--- config.mk ---
export PLATFORM = ihp-sg13g2
export DESIGN_NAME = led_shift_monitor
export DESIGN_NICKNAME = d
export VERILOG_FILES = /design/src/rtl/led_shift_monitor.sv
export SDC_FILE = /design/constraint.sdc
export NUM_CORES = 1
export LEC_CHECK = 0
export CORE_AREA = 22 22 101 104
export DETAILED_ROUTE_END_ITERATION = 6
export DIE_AREA = 0 0 123 126
export DONT_BUFFER_PORTS = 1
export PLACE_DENSITY_LB_ADDON = 0.2
export SLEW_MARGIN = 0
export SYNTH_ARGS = -nofsm -noshare
export SYNTH_HDL_FRONTEND = slang
export SYNTH_SLANG_ARGS = --single-unit
--- constraint.sdc ---
create_clock -name Clk -period 2.7 [get_ports Clk]
set_input_delay 0 -clock Clk [delete_from_list [all_inputs] [get_ports Clk]]
set_output_delay 0 -clock Clk [all_outputs]
set_load 0.1 [all_outputs]
--- src/rtl/led_shift_monitor.sv ---
// Receive-side checker for the 8-LED center-out / outside-in shift display.
// Detects the running sequence, tracks its step, declares lock and counts deviations.
module led_shift_monitor #(
  parameter int LOCK_N = 2
) (
  input  logic       Clk,
  input  logic       RST,
  input  logic       EN,
  input  logic [7:0] LED_IN,
  input  logic       CLR_ERR,
  output logic       MODE_DET,
  output logic [2:0] STEP,
  output logic       LOCKED,
  output logic       ERR,
  output logic [7:0] ERR_CNT,
  output logic       FRAME_DONE
);

  typedef enum logic [0:0] {HUNT = 1'b0, TRACK = 1'b1} state_t;

  localparam logic [2:0] LOCK_LIM = 3'(LOCK_N);

  state_t      state_q, state_d;
  logic        mode_q, mode_d;
  logic [2:0]  step_q, step_d;
  logic [2:0]  match_q, match_d;
  logic        locked_q, locked_d;
  logic        err_q, err_d;
  logic [7:0]  err_cnt_q, err_cnt_d;
  logic        frame_done_q, frame_done_d;

  logic [2:0]  nxt_step_s;
  logic [7:0]  expected_s;
  logic [2:0]  match_inc_s;
  logic [7:0]  cnt_pre_s;

  // Pattern at position idx of the selected sequence; index 4 is all-off in both.
  function automatic logic [7:0] seq_val(input logic mode, input logic [2:0] idx);
    logic [7:0] val;
    case ({mode, idx})
      4'b1_000: val = 8'h81;
      4'b1_001: val = 8'h42;
      4'b1_010: val = 8'h24;
      4'b1_011: val = 8'h18;
      4'b0_000: val = 8'h18;
      4'b0_001: val = 8'h24;
      4'b0_010: val = 8'h42;
      4'b0_011: val = 8'h81;
      default:  val = 8'h00;
    endcase
    return val;
  endfunction

  // Successor step index, wrapping 4 -> 0.
  function automatic logic [2:0] step_inc(input logic [2:0] s);
    logic [2:0] r;
    if (s >= 3'd4) begin
      r = 3'd0;
    end else begin
      r = s + 3'd1;
    end
    return r;
  endfunction

  assign nxt_step_s  = step_inc(step_q);
  assign expected_s  = seq_val(mode_q, nxt_step_s);
  assign match_inc_s = (match_q >= LOCK_LIM) ? match_q : match_q + 3'd1;

  // Next-state: prediction check in TRACK, with mismatching samples re-hunted in the same cycle.
  always_comb begin
    state_d      = state_q;
    mode_d       = mode_q;
    step_d       = step_q;
    match_d      = match_q;
    locked_d     = locked_q;
    err_d        = 1'b0;
    frame_done_d = 1'b0;
    cnt_pre_s    = err_cnt_q;
    if (EN) begin
      if ((state_q == TRACK) && (LED_IN == expected_s)) begin
        step_d       = nxt_step_s;
        match_d      = match_inc_s;
        locked_d     = locked_q | (match_inc_s == LOCK_LIM);
        frame_done_d = (nxt_step_s == 3'd4) & locked_q;
      end else begin
        case (state_q)
          TRACK: begin
            if (locked_q) begin
              err_d     = 1'b1;
              cnt_pre_s = (err_cnt_q == 8'hFF) ? 8'hFF : err_cnt_q + 8'd1;
            end else begin
              cnt_pre_s = err_cnt_q;
            end
          end
          HUNT:    cnt_pre_s = err_cnt_q;
          default: cnt_pre_s = err_cnt_q;
        endcase
        locked_d = 1'b0;
        if (LED_IN == 8'h81) begin
          state_d = TRACK;
          mode_d  = 1'b1;
          step_d  = 3'd0;
          match_d = 3'd0;
        end else if (LED_IN == 8'h18) begin
          state_d = TRACK;
          mode_d  = 1'b0;
          step_d  = 3'd0;
          match_d = 3'd0;
        end else begin
          state_d = HUNT;
        end
      end
    end else begin
      state_d = state_q;
    end
    if (CLR_ERR) begin
      err_cnt_d = 8'h00;
    end else begin
      err_cnt_d = cnt_pre_s;
    end
  end

  // State and output registers.
  always_ff @(posedge Clk or posedge RST) begin
    if (RST) begin
      state_q      <= HUNT;
      mode_q       <= 1'b0;
      step_q       <= 3'd0;
      match_q      <= 3'd0;
      locked_q     <= 1'b0;
      err_q        <= 1'b0;
      err_cnt_q    <= 8'h00;
      frame_done_q <= 1'b0;
    end else begin
      state_q      <= state_d;
      mode_q       <= mode_d;
      step_q       <= step_d;
      match_q      <= match_d;
      locked_q     <= locked_d;
      err_q        <= err_d;
      err_cnt_q    <= err_cnt_d;
      frame_done_q <= frame_done_d;
    end
  end

  assign MODE_DET   = mode_q;
  assign STEP       = step_q;
  assign LOCKED     = locked_q;
  assign ERR        = err_q;
  assign ERR_CNT    = err_cnt_q;
  assign FRAME_DONE = frame_done_q;

endmodule

==> flow_summary.json, run 1 <==
{
  "switching_share": 0.168,
  "placedCellCount": 133,
  "synth_top_area_share": 0.443,
  "clkLatencyLatePin_ns": 0.19,
  "power_density_nw_per_um2": 261,
  "clkSlewWorstSetupHoldPaths_ns": 0.04,
  "post-route-drc-count": 0,
  "reg2reg_from": "MODE_DET",
  "cts_tree": "done",
  "clkSinkCount": 19,
  "p_total_mw": 0.563,
  "yosysWarnings": 1,
  "crit_arrival_ns": 1.91,
  "crit_path_top_delay_cell": "dfrbpq_1",
  "die_y_um": 126,
  "hold_class": "in2async",
  "ys_seq_area_frac": 0.443,
  "leakagePower_nw": 262,
  "maxCapViolations": 0,
  "wirelength_mm": 4.06,
  "grt_antenna_before_repair": 0,
  "antenna_cells": 0,
  "yosysMostFrequentCell": "dfrbpq_1",
  "tightest_slew_ns": 0.557,
  "synthCells": 134,
  "cpPeakStageDelay_ns": 0.55,
  "critical_path.cell_chain": "xor2_1, nand4_1, a22oi_1, nand3_1, buf_1, nand4_1, a221oi_1",
  "rr_endpoint": "ERR_CNT[5]",
  "setup_tns_ns": 0,
  "layout.cells.non_filler": 142,
  "die_x_um": 123,
  "place_ws_ns": 0.869,
  "avgViaCountPerCell": 6.87,
  "slew_headroom": 0.778,
  "io_pins": 27,
  "port_buffers": 0,
  "grt_pass1_wl_mm": 6.39,
  "outcome": "completed",
  "cts_buffers": 5,
  "p_comb_frac": 0.046,
  "whs_ns": 0.0191,
  "cts_hold_buf": 3,
  "dp_hpwl_mm": 3.20,
  "grt_usage": 0.0378,
  "fmax_mhz": 539,
  "post_synth_instance_area_um2": 2100,
  "rsz0062_at_grt": "no",
  "final_core_util": 0.345,
  "grt_max_degree": 9,
  "globalRouteOverflowTotal": 0,
  "grt_pass1_vias": 975,
  "p_clk_frac": 0.237,
  "seqPwrFrac": 0.718,
  "vias": 975,
  "drive_above_1_share": 0.0493,
  "skew_ns": 0.00434,
  "dr.pass1.iters": 4,
  "period_share": 0.687,
  "critPathLaunchType": "register",
  "clockBufferDepth": 2,
  "finalHoldViolCount": 0,
  "dieArea_um2": 15500,
  "synth_area_leaders": "dfrbpq_1, buf_8, nand3_1",
  "yosysTopAreaCell": "dfrbpq_1",
  "required_ns": 2.75,
  "synth.distinct_cells": 27,
  "nets": 155,
  "core_um2": 6250,
  "cts_resized": 0,
  "synthesis.nets": 146,
  "switching_power_mw": 0.0948,
  "cp-end-kind": "register",
  "dpl-instance-area_um2": 2030,
  "critPathKind": "reg2reg",
  "path_common_cell": "nand4_1",
  "synth-seq-cells": 19,
  "fin_area_um2": 2150,
  "place_congestion": 0.540,
  "internal-power_mw": 0.468,
  "drtAntennaViolNets": 0,
  "setup_viol_count_final": 0,
  "cts_setup_buffers": 0,
  "drt-initial-drc-count": 34,
  "r2r_setup_slack_ns": 0.84,
  "layout_setup_ws_ns": 0.845,
  "ir_drop_uv": 1940,
  "crit_fanout": 8,
  "row_count": 21,
  "slew_violations": 0,
  "start_util": 0.337,
  "synth_common_cells": "dfrbpq_1, nand3_1, nor2_1",
  "synthFlopType": "dfrbpq_1",
  "reg2regPathDepth": 7,
  "syn_to_final_growth_pct": 2.42,
  "period_needed_ns": 1.86,
  "drt-wirelength-per-cell_um": 28.6,
  "cts_root_buffer": "buf_4",
  "taps": 0,
  "h-tree-depth": 2,
  "nFillCells": 407,
  "syn_avg_cell_area_um2": 15.7,
  "drv_fanout": 0
}
==> placed cells by master (no fill, tap or decap), types with 6 or more instances in the layout <==
cell / synthesis / final
a21oi_1: 6 / 6
inv_1: 9 / 10
nand2_1: 8 / 8
buf_1: 1 / 6
nor3_1: 7 / 7
dfrbpq_1: 19 / 19
nand3_1: 10 / 10
nor2_1: 10 / 10
o21ai_1: 9 / 9
and2_1: 9 / 9
==> power by group through the flow <==
stage	Sequential [mW]	Combinational, mW	Clock, mW
finish	0.404	0.0256	0.133
global route	0.404	0.0287	0.150
CTS	0.404	0.0258	0.137
detailed placement	0.409	0.0217	0
global placement	0.409	0.0211	0
floorplan	0.407	0.0177	0
==> layer usage <==
| metal | vias up | track usage | routed length, um | share of wire |
|---|---|---|---|---|
| Metal1 | 505 | - | - | - |
| Metal2 | 458 | 0.0842 | 1990 | 0.49 |
| Metal3 | 12 | 0.0686 | 2030 | 0.50 |
| Metal4 | 0 | 0 | 38 | 0.0094 |
| Metal5 | - | 0 | 0 | 0 |
==> critical path: cells and delay by family, from the launching register on <==
family	cells	cell delay, ns
and+or+nand+nor	3	0.45
xor gates and xnor gates	1	0.25
buffers and inverters	1	0.19
AOI/OAI and AO/OA	2	0.29
DFF	1	0.55
==> state kept, by name, summed over array words and instances, names as in the netlist <==
signal	count
LOCKED	1
FRAME_DONE	1
ERR	1
ERR_CNT	8
match_q	3
state_q	1
MODE_DET	1
STEP	3
==> layout make-up <==
type,count,area (um^2),share of cell area
inverters,9,49.0,0.0227
flip-flops and latches,19,931,0.432
clock inverters,1,5.44,0.00253
multi-input cells,99,1000,0.466
repair buffers,9,92.5,0.0430
clock buffers,5,72.6,0.0337
==> worst max path at each step <==
stage,startpoint,endpoint,slack [ns],cells past startpoint
5_1_grt,MODE_DET,ERR_CNT[5],0.70,7
6_report,MODE_DET,ERR_CNT[5],0.84,7
2_1_floorplan,STEP[0],match_q[0],1.07,8
4_1_cts,MODE_DET,STEP[2],0.85,6
3_5_place_dp,MODE_DET,STEP[2],0.87,6
3_3_place_gp,MODE_DET,STEP[2],0.95,6
==> kinds of logic after synthesis <==
| family | synth area share |
|---|---|
| AO/OA/AOI/OAI | 0.133 |
| XOR/XNOR | 0.0207 |
| buffers and inverters | 0.0802 |
| flip-flops | 0.443 |
| multiplexers | 0.0354 |
| AND/OR/NAND/NOR | 0.288 |
(Power assumes the default switching activity.)
==> run 2: changes to the inputs <==
Clock period 2.7 ns to 1.9 ns, I/O delays scaled along.
==> flow_summary.json, run 2 (synthesis gave the netlist of run 1 again) <==
{
  "grt_usage": 0.0394,
  "row_count": 21,
  "grt_pass1_wl_mm": 6.70,
  "die_y_um": 126,
  "clkSinkCount": 19,
  "r2r_setup_slack_ns": 0.35,
  "wirelength_mm": 4.04,
  "drt-wirelength-per-cell_um": 26.4,
  "skew_ns": 0.00351,
  "cp-end-kind": "register",
  "h-tree-depth": 2,
  "crit_fanout": 8,
  "cts_tree": "done",
  "drv_fanout": 0,
  "required_ns": 1.94,
  "drive_above_1_share": 0.0523,
  "leakagePower_nw": 257,
  "clkSlewWorstSetupHoldPaths_ns": 0.04,
  "dp_hpwl_mm": 3.23,
  "critPathKind": "reg2reg",
  "grt_antenna_before_repair": 0,
  "period_share": 0.818,
  "syn_to_final_growth_pct": 5.87,
  "setup_viol_count_final": 0,
  "layout_common_cells": "dfrbpq_1, buf_1, inv_1, nor2_1, nand3_1",
  "post-route-drc-count": 0,
  "taps": 0,
  "hold_class": "in2async",
  "drtAntennaViolNets": 0,
  "dieArea_um2": 15500,
  "drt-initial-drc-count": 31,
  "ir_drop_uv": 2230,
  "fmax_mhz": 643,
  "nFillCells": 405,
  "core_um2": 6250,
  "rsz0062_at_grt": "no",
  "place_congestion": 0.538,
  "critPathLaunchType": "register",
  "tightest_slew_ns": 0.476,
  "globalRouteOverflowTotal": 0,
  "whs_ns": 0.0289,
  "grt_pass1_vias": 1014,
  "maxCapViolations": 0,
  "vias": 1005,
  "grt_max_degree": 9,
  "crit_arrival_ns": 1.60,
  "setup_tns_ns": 0,
  "period_needed_ns": 1.55,
  "dr.pass1.iters": 4,
  "cts_hold_buf": 2,
  "start_util": 0.337,
  "slew_headroom": 0.810,
  "final_common_cell": "dfrbpq_1",
  "outcome": "completed",
  "io_pins": 27,
  "largest_reg_flops": 8,
  "cts_setup_buffers": 0,
  "clkLatencyLatePin_ns": 0.19,
  "avgViaCountPerCell": 6.57,
  "cts_resized": 0,
  "place_ws_ns": 0.376,
  "clockBufferDepth": 2,
  "die_x_um": 123,
  "port_buffers": 0,
  "cts_root_buffer": "buf_4",
  "nets": 166,
  "cts_buffers": 5,
  "finalHoldViolCount": 0,
  "power_density_nw_per_um2": 358,
  "slew_violations": 0,
  "antenna_cells": 0,
  "layout_setup_ws_ns": 0.345,
  "p_total_mw": 0.796
}
run 2: layout make-up:
type,instances,area (um^2),area share
flip-flops and latches,19,931,0.418
repair buffers,20,165,0.0742
clock inverters,1,5.44,0.00244
clock buffers,5,72.6,0.0326
multi-input cells,99,1000,0.451
inverters,9,49.0,0.0220
run 2: layer usage:
metal | vias to the layer above | wire length, um | global-route usage
Metal1 | 528 | - | -
Metal2 | 461 | 1940 | 0.0938
Metal3 | 16 | 2040 | 0.0673
Metal4 | 0 | 61 | 0
Metal5 | - | 0 | 0
run 2: per-stage QoR:
stage          instances  instance area, um^2   util
5_1_grt              153                 2230  0.356
6_report             153                 2230  0.356
2_1_floorplan        134                 2100      -
3_5_place_dp         145                 2120  0.339
4_1_cts              153                 2230  0.356
3_3_place_gp         145                 2120  0.339
run 2: path summary, 6_finish.rpt:
check                      depth (start not counted)    endpoint        from
setup / recovery                                   8  ERR_CNT[3]     STEP[0]
hold / removal                                     1  ERR_CNT[6]         RST
setup reg to reg                                   8  ERR_CNT[3]     STEP[0]
hold reg to reg                                    1  match_q[2]  match_q[2]
max in group asynchronous                          2  FRAME_DONE         RST
min in group Clk                                   3     STEP[2]          EN
run 2: worst max-delay path, stage by stage, from the launching register on:
cell      delay, ns
dfrbpq_1       0.20
buf_1          0.14
nand2b_1       0.13
o21ai_1        0.14
mux2_1         0.22
nand3_1        0.15
buf_2          0.14
nand4_1        0.12
a221oi_1       0.18
run 2: power by group:
part / total, mW / switching (mW) / internal, mW
clock: 0.185 / 0.0866 / 0.0981
combinational: 0.0535 / 0.0371 / 0.0164
sequential: 0.558 / 0.00727 / 0.550
==> run 3: changes to the inputs <==
Settings changed: ABC_AREA set to 1, CORE_AREA 22 22 101 104 to 22 22 102 105, DIE_AREA 0 0 123 126 to 0 0 124 127.
Clock period 1.9 ns to 1.3 ns, I/O delays scaled along.
==> flow_summary.json, run 3 <==
{
  "start_util": 0.342,
  "slew_violations": 0,
  "hp-start": "LED_IN[1]",
  "wirelength_mm": 4.40,
  "place_ws_ns": 0.0807,
  "h-tree-depth": 2,
  "die_x_um": 124,
  "yosysWarnings": 1,
  "post-route-drc-count": 0,
  "yosysTopAreaCell": "dfrbpq_1",
  "port_buffers": 0,
  "synthesis.nets": 180,
  "min_path_cells": 4,
  "p_total_mw": 1.20,
  "cts_root_buffer": "buf_4",
  "io_pins": 27,
  "setup_tns_ns": 0,
  "drt-initial-drc-count": 44,
  "period_needed_ns": 1.23,
  "drtAntennaViolNets": 0,
  "period_share": 0.945,
  "setup_viol_count_final": 0,
  "ir_drop_uv": 2970,
  "dp_hpwl_mm": 3.41,
  "grt_usage": 0.0396,
  "leakagePower_nw": 241,
  "row_count": 21,
  "post_synth_instance_area_um2": 2160,
  "hold_class": "in2reg",
  "syn_avg_cell_area_um2": 12.9,
  "rr_endpoint": "ERR_CNT[2]",
  "vias": 1131,
  "critPathLaunchType": "register",
  "critPathLaunch": "STEP[2]",
  "drv_fanout": 0,
  "nets": 221,
  "yosysMostFrequentCell": "nand2_1",
  "whs_endpoint": "MODE_DET",
  "fmax_mhz": 814,
  "synthCells": 168,
  "rsz0062_at_grt": "yes",
  "drt-wirelength-per-cell_um": 20.9,
  "skew_ns": 0.00785,
  "synth-seq-cells": 19,
  "clkSlewWorstSetupHoldPaths_ns": 0.05,
  "clockBufferDepth": 2,
  "die_y_um": 127,
  "largest_reg_flops": 8,
  "layout_setup_ws_ns": 0.0709,
  "clkSinkCount": 19,
  "taps": 0,
  "crit_arrival_ns": 1.30,
  "grt_pass1_wl_mm": 6.85,
  "cts_tree": "done",
  "cp-end-kind": "register",
  "place_congestion": 0.515,
  "synth_area_leaders": "dfrbpq_1, nand2_1, nand3_1",
  "dieArea_um2": 15700,
  "ys_seq_area_frac": 0.430,
  "dr.pass1.iters": 4,
  "crit_fanout": 7,
  "antenna_cells": 0,
  "grt_pass1_vias": 1132,
  "required_ns": 1.37,
  "core_um2": 6330,
  "outcome": "completed",
  "grt_max_degree": 9,
  "power_density_nw_per_um2": 466,
  "synth.distinct_cells": 20,
  "drive_above_1_share": 0.200,
  "layout_common_cells": "nand2_1, buf_1, inv_1, nand3_1, nand2_2",
  "cts_buffers": 5,
  "avgViaCountPerCell": 5.39,
  "clkLatencyLatePin_ns": 0.19,
  "synth_common_cells": "nand2_1, inv_1, nand3_1",
  "finalHoldViolCount": 0,
  "reg2reg_from": "STEP[2]",
  "final_common_cell": "nand2_1",
  "synth_top_area_share": 0.430,
  "synthFlopType": "dfrbpq_1",
  "nFillCells": 419,
  "slew_headroom": 0.802,
  "grt_antenna_before_repair": 0,
  "globalRouteOverflowTotal": 0,
  "r2r_setup_slack_ns": 0.07,
  "reg2regPathDepth": 10,
  "syn_to_final_growth_pct": 18.9,
  "maxCapViolations": 0,
  "tightest_slew_ns": 0.497,
  "critPathKind": "reg2reg"
}
## run 3: metrics by stage
| stage | cell area [um^2] | cells | util | hold slack, ns |
|---|---|---|---|---|
| 5_1_grt | 2570 | 210 | 0.407 | 0.0459 |
| 2_1_floorplan | 2180 | 168 | - | 0.0527 |
| 3_3_place_gp | 2320 | 187 | 0.367 | 0.0594 |
| 3_5_place_dp | 2320 | 187 | 0.367 | 0.0585 |
| 6_report | 2570 | 210 | 0.407 | 0.0300 |
| 4_1_cts | 2440 | 197 | 0.386 | 0.0244 |
## run 3: routing by layer
| metal | wire length, um | vias up | track usage |
|---|---|---|---|
| Metal2 | 2430 | 488 | 0.0965 |
| Metal5 | 0 | - | 0 |
| Metal4 | 17 | 0 | 0 |
| Metal3 | 1950 | 6 | 0.0659 |
| Metal1 | - | 637 | - |
## run 3: critical path, cell delays in order (launching register included)
cell and delay (ns):
dfrbpq_2 0.21, nor2_2 0.11, nand3_1 0.14, nand2_1 0.06, nor2b_1 0.04, nor2_2 0.09, nand2b_2 0.12, nand2_2 0.11
buf_1 0.11, nand3_1 0.04, nand2_1 0.07
## run 3: cell families (layout without fill, tap and decap cells)
logic type                Yosys count  count (layout)  synth area share
DFF                                19              19             0.430
xor gates and xnor gates            2               2            0.0134
and+or+nand+nor                   102             102             0.407
AOI/OAI and AO/OA                  19              19            0.0805
buffers and inverters              26              68            0.0696
## run 3: worst max path at each step
stage / endpoint / slack, ns
final: ERR_CNT[2] / 0.07
after global routing: ERR_CNT[3] / -0.05
after detailed placement: ERR_CNT[4] / 0.08
after global placement: ERR_CNT[4] / 0.10
after CTS: ERR_CNT[4] / 0.05
after floorplan: ERR_CNT[5] / 0.002
## run 3: layout make-up
class,instances,area [um^2],share of cell area
Clock buffer,7,87.1,0.0339
Clock inverter,1,5.44,0.00212
Inverter,26,156,0.0606
Multi-Input combinational cell,123,1110,0.432
Sequential cell,19,945,0.367
Timing Repair Buffer,34,269,0.104
## run 3: repair_timing
item | in CTS | in global routing
gates resized for setup | 0 | 10
endpoints found under the hold margin | 11 | 0
hold buffers | 2 | 0
setup buffers | 0 | 13
setup endpoints to repair | 0 | 12
## run 3: where the power goes
group          internal [mW]  total (mW)  switching [mW]
Clock                  0.161       0.306           0.144
Combinational         0.0234      0.0883          0.0648
Sequential             0.801       0.805         0.00433
